==> src/rtl/multicycle_core_if.sv <==
// Data-memory ready/valid bus for multicycle_core.
// The core holds req/we/addr/wdata steady until the memory answers with ready.
interface multicycle_core_if #(
  parameter int DATA_WIDTH = 8
);
  logic                  req;
  logic                  we;
  logic [DATA_WIDTH-1:0] addr;
  logic [DATA_WIDTH-1:0] wdata;
  logic                  ready;
  logic [DATA_WIDTH-1:0] rdata;

  modport master (output req, we, addr, wdata, input ready, rdata);
  modport slave  (input req, we, addr, wdata, output ready, rdata);
endinterface

==> src/rtl/multicycle_core.sv <==
// Multi-cycle processor: FETCH/DECODE/EXECUTE/MEM/WB sequencing, one instruction per 3-5+ cycles.
// Instruction memory is combinational; data memory stalls the core through the ready handshake.
//
// state     | meaning
// ----------+---------------------------------------------------------------
// S_FETCH   | latch imem_data into IR
// S_DECODE  | read operands A=R[rd], B=R[rs]; HALT opcode parks the core
// S_EXECUTE | ALU result, branch/jump pc update, or launch a memory access
// S_MEM     | hold dmem request until dmem_ready
// S_WB      | write R[rd], advance pc
// S_HALT    | terminal until reset
module multicycle_core #(
  parameter int  DATA_WIDTH = 8,
  parameter int  REG_ADDR_W = 2,
  parameter int  PC_WIDTH   = 8,
  localparam int IMM_W      = REG_ADDR_W + 3,
  localparam int INSTR_W    = 6 + 2 * REG_ADDR_W,
  localparam int NUM_REGS   = 2 ** REG_ADDR_W
) (
  input  logic                  clock,
  input  logic                  reset,
  output logic [PC_WIDTH-1:0]   imem_addr,
  input  logic [INSTR_W-1:0]    imem_data,
  multicycle_core_if.master     dmem,
  input  logic [REG_ADDR_W-1:0] dbg_sel,
  output logic [DATA_WIDTH-1:0] dbg_data,
  output logic [PC_WIDTH-1:0]   pc,
  output logic                  retire,
  output logic                  halted
);

  typedef enum logic [2:0] {
    S_FETCH, S_DECODE, S_EXECUTE, S_MEM, S_WB, S_HALT
  } state_t;

  typedef enum logic [2:0] {
    OP_ALU  = 3'b000, OP_ADDI = 3'b001, OP_LW  = 3'b010, OP_SW   = 3'b011,
    OP_BEQZ = 3'b100, OP_JMP  = 3'b101, OP_LI  = 3'b110, OP_HALT = 3'b111
  } opcode_t;

  state_t                state;
  logic [INSTR_W-1:0]    ir;
  logic [DATA_WIDTH-1:0] regs [NUM_REGS];
  logic [DATA_WIDTH-1:0] a_q, b_q, result_q, exec_result;
  logic [DATA_WIDTH-1:0] addr_q, wdata_q;
  logic                  req_q, we_q, retire_q, halted_q;
  logic [PC_WIDTH-1:0]   pc_q, pc_next, imm_pc, jmp_target;

  opcode_t               op;
  logic [REG_ADDR_W-1:0] rd, rs;
  logic [2:0]            funct;
  logic [IMM_W-1:0]      imm;
  logic [DATA_WIDTH-1:0] imm_data;

  assign op         = opcode_t'(ir[INSTR_W-1 -: 3]);
  assign rd         = ir[INSTR_W-4 -: REG_ADDR_W];
  assign rs         = ir[3 +: REG_ADDR_W];
  assign funct      = ir[2:0];
  assign imm        = ir[IMM_W-1:0];
  assign imm_data   = DATA_WIDTH'($signed(imm));
  assign imm_pc     = PC_WIDTH'($signed(imm));
  // JMP target is the unsigned {rd, imm} field, fitted to the PC width
  assign jmp_target = PC_WIDTH'(ir[INSTR_W-4:0]);
  assign pc_next    = pc_q + PC_WIDTH'(1);

  always_comb begin
    exec_result = '0;
    case (op)
      OP_ALU: begin
        case (funct)
          3'b000:  exec_result = a_q + b_q;
          3'b001:  exec_result = a_q - b_q;
          3'b010:  exec_result = a_q & b_q;
          3'b011:  exec_result = a_q | b_q;
          3'b100:  exec_result = a_q ^ b_q;
          3'b101:  exec_result = DATA_WIDTH'($signed(a_q) < $signed(b_q));
          3'b110:  exec_result = ~b_q;
          default: exec_result = b_q;
        endcase
      end
      OP_ADDI: exec_result = a_q + imm_data;
      OP_LI:   exec_result = imm_data;
      default: exec_result = '0;
    endcase
  end

  always_ff @(posedge clock) begin
    if (reset) begin
      state    <= S_FETCH;
      ir       <= '0;
      a_q      <= '0;
      b_q      <= '0;
      result_q <= '0;
      addr_q   <= '0;
      wdata_q  <= '0;
      req_q    <= 1'b0;
      we_q     <= 1'b0;
      retire_q <= 1'b0;
      halted_q <= 1'b0;
      pc_q     <= '0;
      for (int i = 0; i < NUM_REGS; i++) regs[i] <= '0;
    end else begin
      retire_q <= 1'b0;
      case (state)
        S_FETCH: begin
          ir    <= imem_data;
          state <= S_DECODE;
        end
        S_DECODE: begin
          a_q <= regs[rd];
          b_q <= regs[rs];
          if (op == OP_HALT) begin
            state    <= S_HALT;
            halted_q <= 1'b1;
          end else begin
            state    <= S_EXECUTE;
            // control transfers finish in EXECUTE, so their retire is known now
            retire_q <= (op == OP_BEQZ) || (op == OP_JMP);
          end
        end
        S_EXECUTE: begin
          case (op)
            OP_BEQZ: begin
              pc_q  <= (a_q == '0) ? pc_next + imm_pc : pc_next;
              state <= S_FETCH;
            end
            OP_JMP: begin
              pc_q  <= jmp_target;
              state <= S_FETCH;
            end
            OP_LW, OP_SW: begin
              req_q   <= 1'b1;
              we_q    <= (op == OP_SW);
              addr_q  <= b_q;
              wdata_q <= a_q;
              state   <= S_MEM;
            end
            default: begin
              result_q <= exec_result;
              retire_q <= 1'b1;
              state    <= S_WB;
            end
          endcase
        end
        S_MEM: begin
          if (dmem.ready) begin
            req_q <= 1'b0;
            we_q  <= 1'b0;
            if (op == OP_LW) begin
              result_q <= dmem.rdata;
              retire_q <= 1'b1;
              state    <= S_WB;
            end else begin
              pc_q  <= pc_next;
              state <= S_FETCH;
            end
          end
        end
        S_WB: begin
          regs[rd] <= result_q;
          pc_q     <= pc_next;
          state    <= S_FETCH;
        end
        S_HALT:  state <= S_HALT;
        default: state <= S_FETCH;
      endcase
    end
  end

  // a store retires on its ready cycle, which cannot be known a cycle early
  assign retire     = retire_q | ((state == S_MEM) && dmem.ready && (op == OP_SW));
  assign halted     = halted_q;
  assign pc         = pc_q;
  assign imem_addr  = pc_q;
  assign dbg_data   = regs[dbg_sel];
  assign dmem.req   = req_q;
  assign dmem.we    = we_q;
  assign dmem.addr  = addr_q;
  assign dmem.wdata = wdata_q;

endmodule

==> src/flat_wrapper.sv <==
// flat-port wrapper written by rule: the top's interface ports become plain ports
module multicycle_core_flat 
#(
  parameter int  DATA_WIDTH = 8,
  parameter int  REG_ADDR_W = 2,
  parameter int  PC_WIDTH   = 8,
  localparam int IMM_W      = REG_ADDR_W + 3,
  localparam int INSTR_W    = 6 + 2 * REG_ADDR_W,
  localparam int NUM_REGS   = 2 ** REG_ADDR_W
)
  (clock, reset, imem_addr, imem_data, dbg_sel, dbg_data, pc, retire, halted, dmem_req, dmem_we, dmem_addr, dmem_wdata, dmem_ready, dmem_rdata);
  multicycle_core_if #(.DATA_WIDTH(DATA_WIDTH)) dmem_i ();
  input  logic clock;
  input  logic reset;
  output logic [PC_WIDTH-1:0] imem_addr;
  input  logic [INSTR_W-1:0] imem_data;
  input  logic [REG_ADDR_W-1:0] dbg_sel;
  output logic [DATA_WIDTH-1:0] dbg_data;
  output logic [PC_WIDTH-1:0] pc;
  output logic retire;
  output logic halted;
  output wire logic [$bits(dmem_i.req)-1:0] dmem_req;
  output wire logic [$bits(dmem_i.we)-1:0] dmem_we;
  output wire logic [$bits(dmem_i.addr)-1:0] dmem_addr;
  output wire logic [$bits(dmem_i.wdata)-1:0] dmem_wdata;
  input wire logic [$bits(dmem_i.ready)-1:0] dmem_ready;
  input wire logic [$bits(dmem_i.rdata)-1:0] dmem_rdata;
  assign dmem_req = dmem_i.req;
  assign dmem_we = dmem_i.we;
  assign dmem_addr = dmem_i.addr;
  assign dmem_wdata = dmem_i.wdata;
  assign dmem_i.ready = dmem_ready;
  assign dmem_i.rdata = dmem_rdata;
  multicycle_core #(.DATA_WIDTH(DATA_WIDTH), .REG_ADDR_W(REG_ADDR_W), .PC_WIDTH(PC_WIDTH)) u_core (.clock(clock), .reset(reset), .imem_addr(imem_addr), .imem_data(imem_data), .dmem(dmem_i), .dbg_sel(dbg_sel), .dbg_data(dbg_data), .pc(pc), .retire(retire), .halted(halted));
endmodule
==> config.mk <==
export PLATFORM = asap7
export DESIGN_NAME = multicycle_core_flat
export DESIGN_NICKNAME = d
export VERILOG_FILES = /design/src/rtl/multicycle_core_if.sv /design/src/rtl/multicycle_core.sv /design/src/flat_wrapper.sv
export SDC_FILE = /design/constraint.sdc
export NUM_CORES = 1
export LEC_CHECK = 0
export BUFFER_PORTS_ARGS = -buffer_cell BUFx2_ASAP7_75t_R
export CORE_AREA = 1.2 1.2 17.5 17.7
export CORNER = TC
export CTS_CLUSTER_SIZE = 24
export DETAILED_ROUTE_END_ITERATION = 8
export DIE_AREA = 0 0 18.7 18.9
export GPL_ROUTABILITY_DRIVEN = 0
export HOLD_SLACK_MARGIN = 8.0
export PLACE_DENSITY = 0.64
export REMOVE_ABC_BUFFERS = 1
export SLEW_MARGIN = 20
export SYNTH_ARGS = -nofsm -noshare
export SYNTH_HDL_FRONTEND = slang
export SYNTH_SLANG_ARGS = --single-unit
==> constraint.sdc <==
# times in ps, capacitances in fF
create_clock -name clock -period 750 [get_ports clock]
set_input_delay 150 -clock clock [delete_from_list [all_inputs] [get_ports clock]]
set_output_delay 150 -clock clock [all_outputs]
set_load 5 [all_outputs]
==> impl_results.md, run 1 <==
- Result of the run: completed
- Number of primary I/O pins: 67
- Minimum period implied by the final worst setup slack: 567 ps
- TritonCTS clock tree: built
- Fraction of the mapped netlist area in adder cells: under 10%
- 1st-pass router iterations: 6
- Distinct cell type count after synthesis: 39
- Nets: 918
- Pin count of the biggest net entering global routing: 39
- Power per unit of standard cell area: roughly 6400 mW/mm^2
- Sum of negative setup slack: 0 ps
- Area share of the largest cell type after synthesis: around 27%
- Number of storage elements in the synthesis netlist: 97
- Clock-pin transition on the worst setup and hold timing paths: ~36 ps
- Master of the slowest instance on the critical path: DFFHQNx1
- Ratio of final minimum period to clock period: 75.6%
- Worst hold path startpoint: u_core.regs[3][2]$_DFFE_PP_
- Mapped Avg Cell Area: 0.118 sq um
- Endpoint kind of the worst setup timing path: flip-flop
- Final HPWL DP: about 1900 um
- CP most frequent cell: OA211x2
- Number of endpoints failing setup at the final stage: 0
- M3 wire len: 1270 um
- Number of clock buffers inserted by TritonCTS: 9
- ANT cells: 0
- Total routed wire length on the M2 layer: just over 1000 um
- Number of buffers on the longest clock path: 2
- Cell breakdown of the critical path: INVx1 > AND2x2 > OR5x1 > AND3x1 > MAJx2 > MAJx2 > INVx1 > FAx1 > AO21x1 > OA211x2 > AO21x1 > AO221x1 > OA211x2 > OA211x2 > AOI211x1
- Drt first-iter violations: about 270
- Final Power: between 0.0007 and 0.0008 W
- Worst-case reg-to-reg path depth: 15
- CP Data Arrival Time: 620 ps
- End of the worst hold path: u_core.regs[3][2]$_DFFE_PP_
- Start of the worst register-to-register path: u_core.a_q[4]$_SDFFE_PP0P_
- Effective utilization at floorplan: roughly 40%
- Reg-to-reg setup timing slack: approximately 180 ps
- Vias after detailed routing: just over 8,000
- Port Buffer Count: 66
- Grt ovf: 0
- Combinational family with the most area after synthesis: compound AO/OA/AOI/OAI gates
- Fmax: 1.76 GHz
- Rel. slew slack: 44.6%
- Layout cell share with drive strength beyond 1: 35.3%
- Post-synth design cell area: 105 sq um
- Cells on Worst Hold Path: 1
- Cells after synthesis: 889
- Setup repair after global routing missed its margin: no
- Path type of the worst setup path: flip-flop to flip-flop
- Required time of the worst setup path: 803 ps
- Crit-path max cell delay: 112 ps
- Post-synthesis xor/xnor area fraction: about 4.4%
- Clock latency at the later pin of the worst-skew pair: 71 ps
- Total count of max-transition violations in the final report: 0
- First-pass GRT wire length: 3970 um
- Number of cells upsized or downsized after cts: 0
- DRC: 0
- Die extent in x: 18.7 um
- Routed length per instance: 2.60 um
- Clock H-tree levels: 3
- Area growth from synthesis to layout: 4.69%
- Post-synthesis async set-or-reset flop share: 0%
- Setup Buffers After CTS: 0
- Portion of the post-synthesis area used by sequential elements: 27.0%
- Worst hold-check path type: flip-flop to flip-flop
- Area of the placeable core: around 260 sq um
- Top cells by area, synth: DFFHQNx1 (27%), OA211x2 (11%), NAND2x1 (7.6%)
- Transition time of the tightest slew-check pin: 177 ps
- Total die area: 353 sq um
- Vertical extent of the die: 18.9 um
- Count of warnings emitted by yosys: 1
- Number of failing hold endpoints at the final stage: 0
- Final Routed Wirelength: 2630 um
- Cell accounting for the most synthesized area: DFFHQNx1
- Clock tree root driver cell: BUFx4
- Clock sink total: 97
- Static power due to leakage: 99.1 nW
- Clock tree skew after final layout: 7.03 ps
- Antenna-violating nets left: 0
- Simple logic cell fraction of the synthesized area: roughly 23%
- Overall Global Routing Usage: 8.75%
- Max-cap check violation count: 0
- Share of the synthesized area in compound gates (AO/OA/AOI/OAI): 30.9%
- Count of hold buffers inserted by post-cts repair: 0
- Cell type group with the largest total delay on the critical path: compound AO/OA/AOI/OAI gates
- Startpoint Class: flip-flop
- Worst flop-to-flop path endpoint: u_core.result_q[0]$_SDFFE_PP0P_
- Top_reg_cell synth: DFFHQNx1
- Post-DR vias/cell: 8.17
- Number of buffers and inverters on the critical path: 2
- Worst IR drop on VDD: 0.00183 V
- Total number of placement rows: 60
- Vias in the first global route: 7,134
- Routed wl M4: 274 um
- Maximum fanout along the worst path: 13
[synth_stat cells, types with 11 or more instances]
cell type,instances
AND2x2,19
OA21x2,31
MAJx2,14
OAI21x1,40
NOR2x1,28
OR3x1,67
BUFx2,83
DFFHQNx1,97
XNOR2x2,21
OAI22x1,11
OA211x2,102
AO221x1,11
FAx1,11
OR2x2,14
NAND2x1,91
INVx1,99
AND3x1,24
AO21x1,47
AO32x1,11
[stage by stage]
step | utilization (%) | setup WS (ps) | hold WS (ps) | std cells | area [sq um]
after detailed placement | 40.6 | 198 | 52.6 | 993 | 107
final | 41.6 | 183 | 52.1 | 1009 | 110
after global placement | 40.6 | 205 | 52.2 | 993 | 107
after floorplan | - | 225 | 51.2 | 798 | 97.7
after global routing | 41.6 | 168 | 54.2 | 1009 | 110
after CTS | 41.6 | 191 | 52.2 | 1009 | 110
[cells by family (layout without fill, tap and decap cells)]
group,Yosys count,count (layout)
adders and majority gates,25,25
buffers and inverters,193,193
xor gates and xnor gates,29,29
DFF,97,97
and+or+nand+nor,265,265
AOI/OAI and AO/OA,280,280
[report_power, final]
group          internal [W]  switching, W  total [W]
Combinational      0.000175      0.000190   0.000365
Sequential         0.000183     0.0000422   0.000225
Clock             0.0000532     0.0000623   0.000115
[flip-flops by register name, summed over array words and instances, names as in the netlist, 8 cells and up]
signal and count:
u_core.a_q 8, u_core.b_q 8, u_core.dmem.addr 8, u_core.dmem.wdata 8, u_core.imem_addr 8, u_core.ir 10
u_core.regs 32, u_core.result_q 8
[worst reg2reg max path, stage by stage, from the launching register on]
cell and delay [ps]:
DFFHQNx1 112, INVx1 45, AND2x2 34, OR5x1 42, AND3x1 26, MAJx2 32, MAJx2 28, INVx1 15
FAx1 19, AO21x1 26, OA211x2 35, AO21x1 23, AO221x1 29, OA211x2 38, OA211x2 33, AOI211x1 15
[layout by cell type (no fill, tap or decap), drive strengths merged, types with 2 or more instances in the layout]
cell       n
DFFHQN    97
AOI21      9
AND4       7
OA21      31
AO221     11
OA22       2
OAI21     40
AND5       2
XOR2       8
CKINVDC    2
OR2       14
OR4        6
BUF       86
AND2      19
NOR3       2
AO22       3
OAI22     11
INV      105
AOI211     4
OR3       67
MAJ       14
AO32      11
XNOR2     21
NAND2     91
AND3      24
FA        11
AO21      47
AO222      5
OA211    102
NOR2      28
OR5        4
[cell type report]
cell class                 instances  area, sq um
timing repair buffer              75         5.60
multi-input combinational        599         64.9
clock inverter                     5        0.991
fill                            1356          154
inverter                         102         4.52
clock buffer                      11         1.79
sequential                        97         28.3
tap                              120         3.50
[per-layer routing]
layer | global-route usage (%) | vias up | share of wire (%)
M1 | - | 3065 | -
M2 | 21.9 | 4589 | 40
M3 | 17.4 | 543 | 48
M4 | 1.72 | 49 | 10
M5 | 1.57 | 0 | 1.6
M6 | 0 | 0 | 0
M7 | 0 | - | 0
[worst max-delay path by stage]
| stage | slack [ps] | end | cells after the start | from |
|---|---|---|---|---|
| 3_3_place_gp | 205 | u_core.result_q[0]$_SDFFE_PP0P_ | 15 | u_core.a_q[4]$_SDFFE_PP0P_ |
| 4_1_cts | 191 | u_core.result_q[0]$_SDFFE_PP0P_ | 15 | u_core.a_q[4]$_SDFFE_PP0P_ |
| 6_report | 183 | u_core.result_q[0]$_SDFFE_PP0P_ | 15 | u_core.a_q[4]$_SDFFE_PP0P_ |
| 5_1_grt | 168 | u_core.result_q[0]$_SDFFE_PP0P_ | 15 | u_core.a_q[4]$_SDFFE_PP0P_ |
| 3_5_place_dp | 198 | u_core.result_q[0]$_SDFFE_PP0P_ | 15 | u_core.a_q[4]$_SDFFE_PP0P_ |
| 2_1_floorplan | 225 | u_core.result_q[0]$_SDFFE_PP0P_ | 15 | u_core.a_q[2]$_SDFFE_PP0P_ |
(Power assumes the default switching activity.)
==> run 2, diff against run 1 <==
--- a/config.mk
+++ b/config.mk
@@ -5,6 +5,7 @@
 export SDC_FILE = /design/constraint.sdc
 export NUM_CORES = 1
 export LEC_CHECK = 0
+export ABC_AREA = 1
 export BUFFER_PORTS_ARGS = -buffer_cell BUFx2_ASAP7_75t_R
 export CORE_AREA = 1.2 1.2 17.5 17.7
 export CORNER = TC
==> constraint.sdc (replaced) <==
# times in ps, capacitances in fF
create_clock -name clock -period 530 [get_ports clock]
set_input_delay 106 -clock clock [delete_from_list [all_inputs] [get_ports clock]]
set_output_delay 106 -clock clock [all_outputs]
set_load 5 [all_outputs]
==> run 2 against run 1 <==
Net effect:
- flip-flop and latch count unchanged
- clock-buffer cell count decreased by 1
- fmax increased by 28%
- critical path depth decreased by 1
- first-iteration DRC count decreased by 40%
- register-to-register slack got worse by 97 ps
- synthesized cell count increased by 3.6%
- clock skew decreased by 2.2 ps
- critical endpoint unchanged
- largest cell class unchanged
==> impl_results.md, run 2 <==
- Result of the run: completed (unchanged)
- Routed wl M4: 251 um (was 274 um)
- Most frequent cells in the layout: OA21x2 (149), INVx1 (147), DFFHQNx1 (97), AO21x1 (84), BUFx2 (66) (was OA211x2 (102), INVx1 (98), DFFHQNx1 (97), NAND2x1 (91), OR3x1 (67))
- Pin count of the biggest net entering global routing: 52 (was 39)
- Port Buffer Count: 66 (unchanged)
- Worst hold-check path type: flip-flop to flip-flop (unchanged)
- Setup repair after global routing missed its margin: no (unchanged)
- Routed length per instance: 2.45 um (was 2.60 um)
- Clock tree root driver cell: BUFx4 (unchanged)
- Total routed wire length on the M2 layer: 1020 um (was 1040 um)
- Total count of max-transition violations in the final report: 0 (unchanged)
- Required time of the worst setup path: 589 ps (was 803 ps)
- Die extent in x: 18.7 um (unchanged)
- Total die area: 353 sq um (unchanged)
- Clock H-tree levels: 3 (unchanged)
- Sequential Area: 28.3 sq um (unchanged)
- Total number of placement rows: 60 (unchanged)
- Multi-input gate area: 64.3 sq um (was 64.9 sq um)
- Fill cell count: 1,431 (was 1,356)
- Final instance area: 111 sq um (was 110 sq um)
- Setup Buffers After CTS: 0 (unchanged)
- Cell accounting for the most synthesized area: DFFHQNx1 (unchanged)
- Most instantiated library cell after synthesis: OA21x2 (was OA211x2)
- CP Data Arrival Time: 504 ps (was 620 ps)
- Distinct cell type count after synthesis: 38 (was 39)
- Nets: 986 (was 918)
- Vertical extent of the die: 18.9 um (unchanged)
- Number of endpoints failing setup at the final stage: 0 (unchanged)
- Final worst setup slack: 85.6 ps (was 183 ps)
- Ratio of final minimum period to clock period: 83.8% (was 75.6%)
- Clock tree skew after final layout: 4.81 ps (was 7.03 ps)
- TritonCTS clock tree: built (unchanged)
- Regs by FF count: u_core.regs: 32 flops, u_core.ir: 10 flops (unchanged)
- Cells after synthesis: 921 (was 889)
- Startpoint Class: flip-flop (unchanged)
- Area share of the largest cell type after synthesis: 27.1% (was 27.0%)
- Antenna-violating nets left: 0 (unchanged)
- Endpoint kind of the worst setup timing path: flip-flop (unchanged)
- Mapped Avg Cell Area: 0.113 sq um (was 0.118 sq um)
- Overall Global Routing Usage: 8.90% (was 8.75%)
- Area of the placeable core: 263 sq um (unchanged)
- Area growth from synthesis to layout: 6.58% (was 4.69%)
- Post-DR vias/cell: 7.61 (was 8.17)
- Number of flip-flops under the largest register name: 32 (unchanged)
- Number of clock buffers inserted by TritonCTS: 9 (unchanged)
- M3 wire len: 1300 um (was 1270 um)
- Portion of the post-synthesis area used by sequential elements: 27.1% (was 27.0%)
- Top cells by area, synth: DFFHQNx1 (27%), OA21x2 (15%), AO21x1 (7.0%) (was DFFHQNx1 (27%), OA211x2 (11%), NAND2x1 (7.6%))
- Clock-pin transition on the worst setup and hold timing paths: 31 ps (was 36 ps)
- Minimum period implied by the final worst setup slack: 444 ps (was 567 ps)
- Number of buffers on the longest clock path: 2 (unchanged)
- Path type of the worst setup path: flip-flop to flip-flop (unchanged)
- Sum of negative setup slack: 0 ps (unchanged)
- Post-synth design cell area: 104 sq um (was 105 sq um)
- Effective utilization at floorplan: 39.6% (was 39.8%)
- Vias in the first global route: 7,517 (was 7,134)
- Number of primary I/O pins: 67 (unchanged)
- Number of storage elements in the synthesis netlist: 97 (unchanged)
- Layout cell share with drive strength beyond 1: 33.5% (was 35.3%)
- ANT cells: 0 (unchanged)
- Final HPWL DP: 1970 um (was 1860 um)
- Vias after detailed routing: 8,199 (was 8,246)
- Post-synthesis async set-or-reset flop share: 0% (unchanged)
- Most common cell after layout, fill and taps aside: OA21x2 (was OA211x2)
- Post-placement cell area: 109 sq um (was 107 sq um)
- DRC: 0 (unchanged)
- Transition time of the tightest slew-check pin: 168 ps (was 177 ps)
- Worst IR drop on VDD: 0.00305 V (was 0.00183 V)
- Power per unit of standard cell area: 9230 mW/mm^2 (was 6440 mW/mm^2)
- Clock sink total: 97 (unchanged)
- Top_reg_cell synth: DFFHQNx1 (unchanged)
- Fmax: 2.25 GHz (was 1.76 GHz)
- Synth top cells by count: OA21x2 (149), INVx1 (147), DFFHQNx1 (97) (was OA211x2 (102), INVx1 (99), DFFHQNx1 (97))
- Static power due to leakage: 102 nW (was 99.1 nW)
- Count of warnings emitted by yosys: 1 (unchanged)
- Grt ovf: 0 (unchanged)
- Drt first-iter violations: 161 (was 269)
- Util after Layout: 42.2% (was 41.6%)
- Number of failing hold endpoints at the final stage: 0 (unchanged)
- 1st-pass router iterations: 4 (was 6)
- Post-Place Setup Slack: 88.1 ps (was 198 ps)
- Top Metal Used: M5 (unchanged)
- Maximum fanout along the worst path: 7 (was 13)
- Max-cap check violation count: 0 (unchanged)
- Clock latency at the later pin of the worst-skew pair: 69 ps (was 71 ps)
- First-pass GRT wire length: 4010 um (was 3970 um)
- Reg with most FFs: u_core.regs (unchanged)
- Rel. slew slack: 47.5% (was 44.6%)
- Number of cells upsized or downsized after cts: 0 (unchanged)
- Count of hold buffers inserted by post-cts repair: 0 (unchanged)
- Final Routed Wirelength: 2640 um (was 2630 um)
==> run 2: final cells by class <==
cell class	count	share of cell area, %
multi-input cells	605	57.8
inverters	164	6.71
clock buffers	10	0.931
repair buffers	75	5.04
clock inverters	6	0.905
well taps	120	3.15
flip-flops and latches	97	25.4
==> run 2: final timing paths <==
path	to	start	depth (start not counted)	slack, ps
hold reg to reg	u_core.dmem.addr[7]$_SDFFE_PP0P_	u_core.dmem.addr[7]$_SDFFE_PP0P_	1	52
setup reg to reg	u_core.result_q[0]$_SDFFE_PP0P_	u_core.a_q[1]$_SDFFE_PP0P_	14	86
setup / recovery	u_core.result_q[0]$_SDFFE_PP0P_	u_core.a_q[1]$_SDFFE_PP0P_	14	86
hold / removal	u_core.dmem.addr[7]$_SDFFE_PP0P_	u_core.dmem.addr[7]$_SDFFE_PP0P_	1	52
==> run 2: kinds of logic after synthesis <==
| logic type | synth area share, % |
|---|---|
| compound gates | 37.8 |
| xor+xnor | 2.64 |
| fa+ha+maj | 2.28 |
| buf+inv | 11.3 |
| flops | 27.1 |
| simple gates | 18.9 |
==> run 2: power breakdown <==
part / total (W) / leakage [nW] / internal [W] / switching (W)
sequential: 0.000315 / 21.5 / 0.000265 / 0.0000496
clock: 0.000125 / 1.93 / 0.0000413 / 0.0000841
combinational: 0.000586 / 78.1 / 0.000258 / 0.000328
==> run 2: worst max-delay path, stage by stage (launching register included) <==
cell,delay [ps]
DFFHQNx1,71
INVx1,44
NAND2x1,34
OAI21x1,21
AO21x1,25
AO21x1,25
AO21x1,25
NAND2x1,11
OA21x2,26
FAx1,19
OR4x1,42
OA211x2,39
AOI221x1,20
OAI22x1,19
AOI21x1,14
==> run 2: layer usage <==
layer,up-vias,track usage (%)
M7,-,0
M2,4502,20.8
M5,0,2.34
M1,3145,-
M6,0,0
M3,481,18.1
M4,71,2.08
==> run 2: metrics by stage <==
stage	instances	total power, W	hold slack [ps]
2_1_floorplan	866	0.000810	51.4
3_3_place_gp	1061	0.000905	53.1
3_5_place_dp	1061	0.000905	53.7
4_1_cts	1077	0.00102	53.0
5_1_grt	1077	0.00106	56.6
6_report	1077	0.00103	52.2
==> run 3, diff against run 2 <==
--- a/config.mk
+++ b/config.mk
@@ -14,7 +14,7 @@
 export DIE_AREA = 0 0 18.7 18.9
 export GPL_ROUTABILITY_DRIVEN = 0
 export HOLD_SLACK_MARGIN = 8.0
-export PLACE_DENSITY = 0.64
+export PLACE_DENSITY = 0.66
 export REMOVE_ABC_BUFFERS = 1
 export SLEW_MARGIN = 20
 export SYNTH_ARGS = -nofsm -noshare
==> constraint.sdc (replaced) <==
# times in ps, capacitances in fF
create_clock -name clock -period 380 [get_ports clock]
set_input_delay 76 -clock clock [delete_from_list [all_inputs] [get_ports clock]]
set_output_delay 76 -clock clock [all_outputs]
set_load 5 [all_outputs]
==> run 3 against run 2 <==
Net effect:
- the run now ends with negative setup slack unresolved
- register-to-register slack worse by 92 ps
- clock-buffer cell count up 5
- critical path depth unchanged
- combinational power up 55%
- routed wire length up 0.76%
- total power up 51%
- non-clock buffer count up 56
- clock power up 81%
- first-iteration DRC count up 7.5%
- final cell count up 5.2%
- via count up 3.7%
- fmax up 15%
- critical path type unchanged
- largest cell class unchanged
==> impl_results.md, run 3 (synthesized netlist as in run 2, its figures left out) <==
- Result of the run: finished with violations (was completed)
- Clock latency at the later pin of the worst-skew pair: 68 ps (was 69 ps)
- Layout cell share with drive strength beyond 1: 37.6% (was 33.5%)
- Maximum fanout along the worst path: 4 (was 7)
- Vias after detailed routing: 8,504 (was 8,199)
- Post-Place Setup Slack: -16.5 ps (was 88.1 ps)
- Clock sink total: 97 (unchanged)
- Clock tree root driver cell: BUFx4 (unchanged)
- Vertical extent of the die: 18.9 um (unchanged)
- Static power due to leakage: 112 nW (was 102 nW)
- Max-cap check violation count: 0 (unchanged)
- Port Buffer Count: 66 (unchanged)
- M3 wire len: 1290 um (was 1300 um)
- Minimum period implied by the final worst setup slack: 386 ps (was 444 ps)
- Routed wl M4: 287 um (was 251 um)
- Worst hold-check path type: primary input to flip-flop (was flip-flop to flip-flop)
- Failing checks: negative setup slack
- Regs by FF count: u_core.regs: 32 flops, u_core.ir: 10 flops (unchanged)
- Area growth from synthesis to layout: 11.8% (was 6.58%)
- TritonCTS clock tree: built (unchanged)
- Cell breakdown of the critical path: NOR2x1 > NOR2x1 > INVx1 > AO21x1 > AO21x1 > AO21x1 > NAND2x1 > OA21x2 > FAx1 > OR4x1 > OA211x2 > AOI221x1 > OAI22x1 > AOI21x1 (was INVx1 > NAND2x1 > OAI21x1 > AO21x1 > AO21x1 > AO21x1 > NAND2x1 > OA21x2 > FAx1 > OR4x1 > OA211x2 > AOI221x1 > OAI22x1 > AOI21x1)
- Total routed wire length on the M2 layer: 1020 um (about the same)
- Drt first-iter violations: 173 (was 161)
- Power per unit of standard cell area: 13,300 mW/mm^2 (was 9230 mW/mm^2)
- Final HPWL DP: 2030 um (was 1970 um)
- Final Power: 0.00155 W (was 0.00103 W)
- First-pass GRT wire length: 4050 um (was 4010 um)
- Clock H-tree levels: 3 (unchanged)
- M3 global-route usage: 17.9% (was 18.1%)
- Path type of the worst setup path: flip-flop to flip-flop (unchanged)
- Rel. slew slack: 50.6% (was 47.5%)
- Routed length per instance: 2.35 um (was 2.45 um)
- Number of primary I/O pins: 67 (unchanged)
- Die extent in x: 18.7 um (unchanged)
- Number of endpoints failing setup at the final stage: 1 (was 0)
- Total count of max-transition violations in the final report: 0 (unchanged)
- GR Util M4: 1.83% (was 2.08%)
- Total die area: 353 sq um (unchanged)
- Final Routed Wirelength: 2660 um (was 2640 um)
- Total number of placement rows: 60 (unchanged)
- Clock tree skew after final layout: 4.77 ps (was 4.81 ps)
- Global-route layer with the greatest usage: M2 (unchanged)
- Grt ovf: 0 (unchanged)
- Overall Global Routing Usage: 9.00% (was 8.90%)
- Reg with most FFs: u_core.regs (unchanged)
- Number of flip-flops under the largest register name: 32 (unchanged)
- Final non-filler cell total: 1,133 (was 1,077)
- Clock-pin transition on the worst setup and hold timing paths: 30 ps (was 31 ps)
- Startpoint Class: flip-flop (unchanged)
- Final worst setup slack: -6.18 ps (was 85.6 ps)
- Area of the placeable core: 263 sq um (unchanged)
- Antenna-violating nets left: 0 (unchanged)
- Effective utilization at floorplan: 39.6% (unchanged)
- Number of buffers on the longest clock path: 2 (unchanged)
- Master of the slowest instance on the critical path: DFFHQNx1 (unchanged)
- Endpoint kind of the worst setup timing path: flip-flop (unchanged)
- Ratio of final minimum period to clock period: 102% (was 83.8%)
- 1st-pass router iterations: 4 (unchanged)
- DRC: 0 (unchanged)
- Transition time of the tightest slew-check pin: 158 ps (was 168 ps)
- Instance count after placement with tap cells included: 1,113 (was 1,061)
- Number of clock buffers inserted by TritonCTS: 9 (unchanged)
- Most frequent cells in the layout: OA21x2 (149), INVx1 (145), DFFHQNx1 (97), AO21x1 (84), BUFx2 (68) (was OA21x2 (149), INVx1 (147), DFFHQNx1 (97), AO21x1 (84), BUFx2 (66))
- Worst IR drop on VDD: 0.00433 V (was 0.00305 V)
- Nets: 1,042 (was 986)
- CP most frequent cell: AO21x1 (unchanged)
- Worst-case reg-to-reg path depth: 14 (unchanged)
- Most common cell after layout, fill and taps aside: OA21x2 (unchanged)
- Cells on Worst Hold Path: 3 (was 1)
- Fmax: 2.59 GHz (was 2.25 GHz)
- Required time of the worst setup path: 437 ps (was 589 ps)
- Setup repair after global routing missed its margin: yes (was no)
- Vias in the first global route: 7,607 (was 7,517)
- ANT cells: 0 (unchanged)
- Crit-path max cell delay: 74 ps (was 71 ps)
- M2 track utilization from global routing: 21.8% (was 20.8%)
- Number of failing hold endpoints at the final stage: 0 (unchanged)
- Count of hold buffers inserted by post-cts repair: 0 (unchanged)
- Pin count of the biggest net entering global routing: 52 (unchanged)
- Post-DR vias/cell: 7.51 (was 7.61)
- CP Data Arrival Time: 444 ps (was 504 ps)
-- run 3: changes by cell type in the layout (fill, tap and decap cells not counted) --
cell	change
BUFx10	+1
INVx1	-2
CKINVDCx5p33	-2
BUFx24	+2
BUFx2	+2
NOR2x2	+2
NOR2x1	-2
INVx2	+2
BUFx6f	+2
INVx6	-1
BUFx3	+54
INVx3	-2
-- run 3: worst max-delay path, delay by kind of cell, from the launching register on --
| kind | cells | cell delay [ps] |
|---|---|---|
| DFF | 1 | 74 |
| buffers and inverters | 1 | 10 |
| and+or+nand+nor | 4 | 89 |
| AOI/OAI and AO/OA | 8 | 184 |
| adders and majority gates | 1 | 18 |
-- run 3: layout make-up --
class                   count  area, sq um
clock buffers              15         2.26
inverters                 164         7.49
well taps                 120         3.50
fillers                  1377          147
multi-input cells         605         64.4
flip-flops and latches     97         28.3
repair buffers            131         10.6
clock inverters             1        0.102
-- run 3: report_power, final --
part           switching (W)  internal (W)
logic               0.000494      0.000414
registers          0.0000463      0.000370
clock network       0.000108      0.000118
-- run 3: final timing paths --
kind | slack [ps] | start | end
max reg2reg | -6 | u_core.a_q[2]$_SDFFE_PP0P_ | u_core.result_q[0]$_SDFFE_PP0P_
max | -6 | u_core.a_q[2]$_SDFFE_PP0P_ | u_core.result_q[0]$_SDFFE_PP0P_
min | 30 | dmem_rdata[3] | u_core.result_q[3]$_SDFFE_PP0P_
min reg2reg | 52 | u_core.dmem.addr[7]$_SDFFE_PP0P_ | u_core.dmem.addr[7]$_SDFFE_PP0P_
-- run 3: timing repair --
action / in CTS / in global routing
pin swaps: 7 / 16
setup buffers: 3 / 2
setup endpoints to repair: 4 / 4
resized for setup: 3 / 3
-- run 3: metrics by stage --
stage	utilization [%]	cell area, sq um	hold slack [ps]	setup TNS [ps]
floorplan	-	100	51.4	-373
global placement	43.2	114	53.2	-12.2
detailed placement	43.2	114	54.0	-23.6
CTS	44.2	116	28.0	-4.22
global route	44.3	117	29.3	-31.9
finish	44.3	117	30.3	-6.18
-- run 3: layer usage --
metal	vias to the layer above	share of wire [%]
M4	55	11
M5	0	2.4
M1	3257	-
M7	-	0
M2	4629	38
M3	563	48
M6	0	0
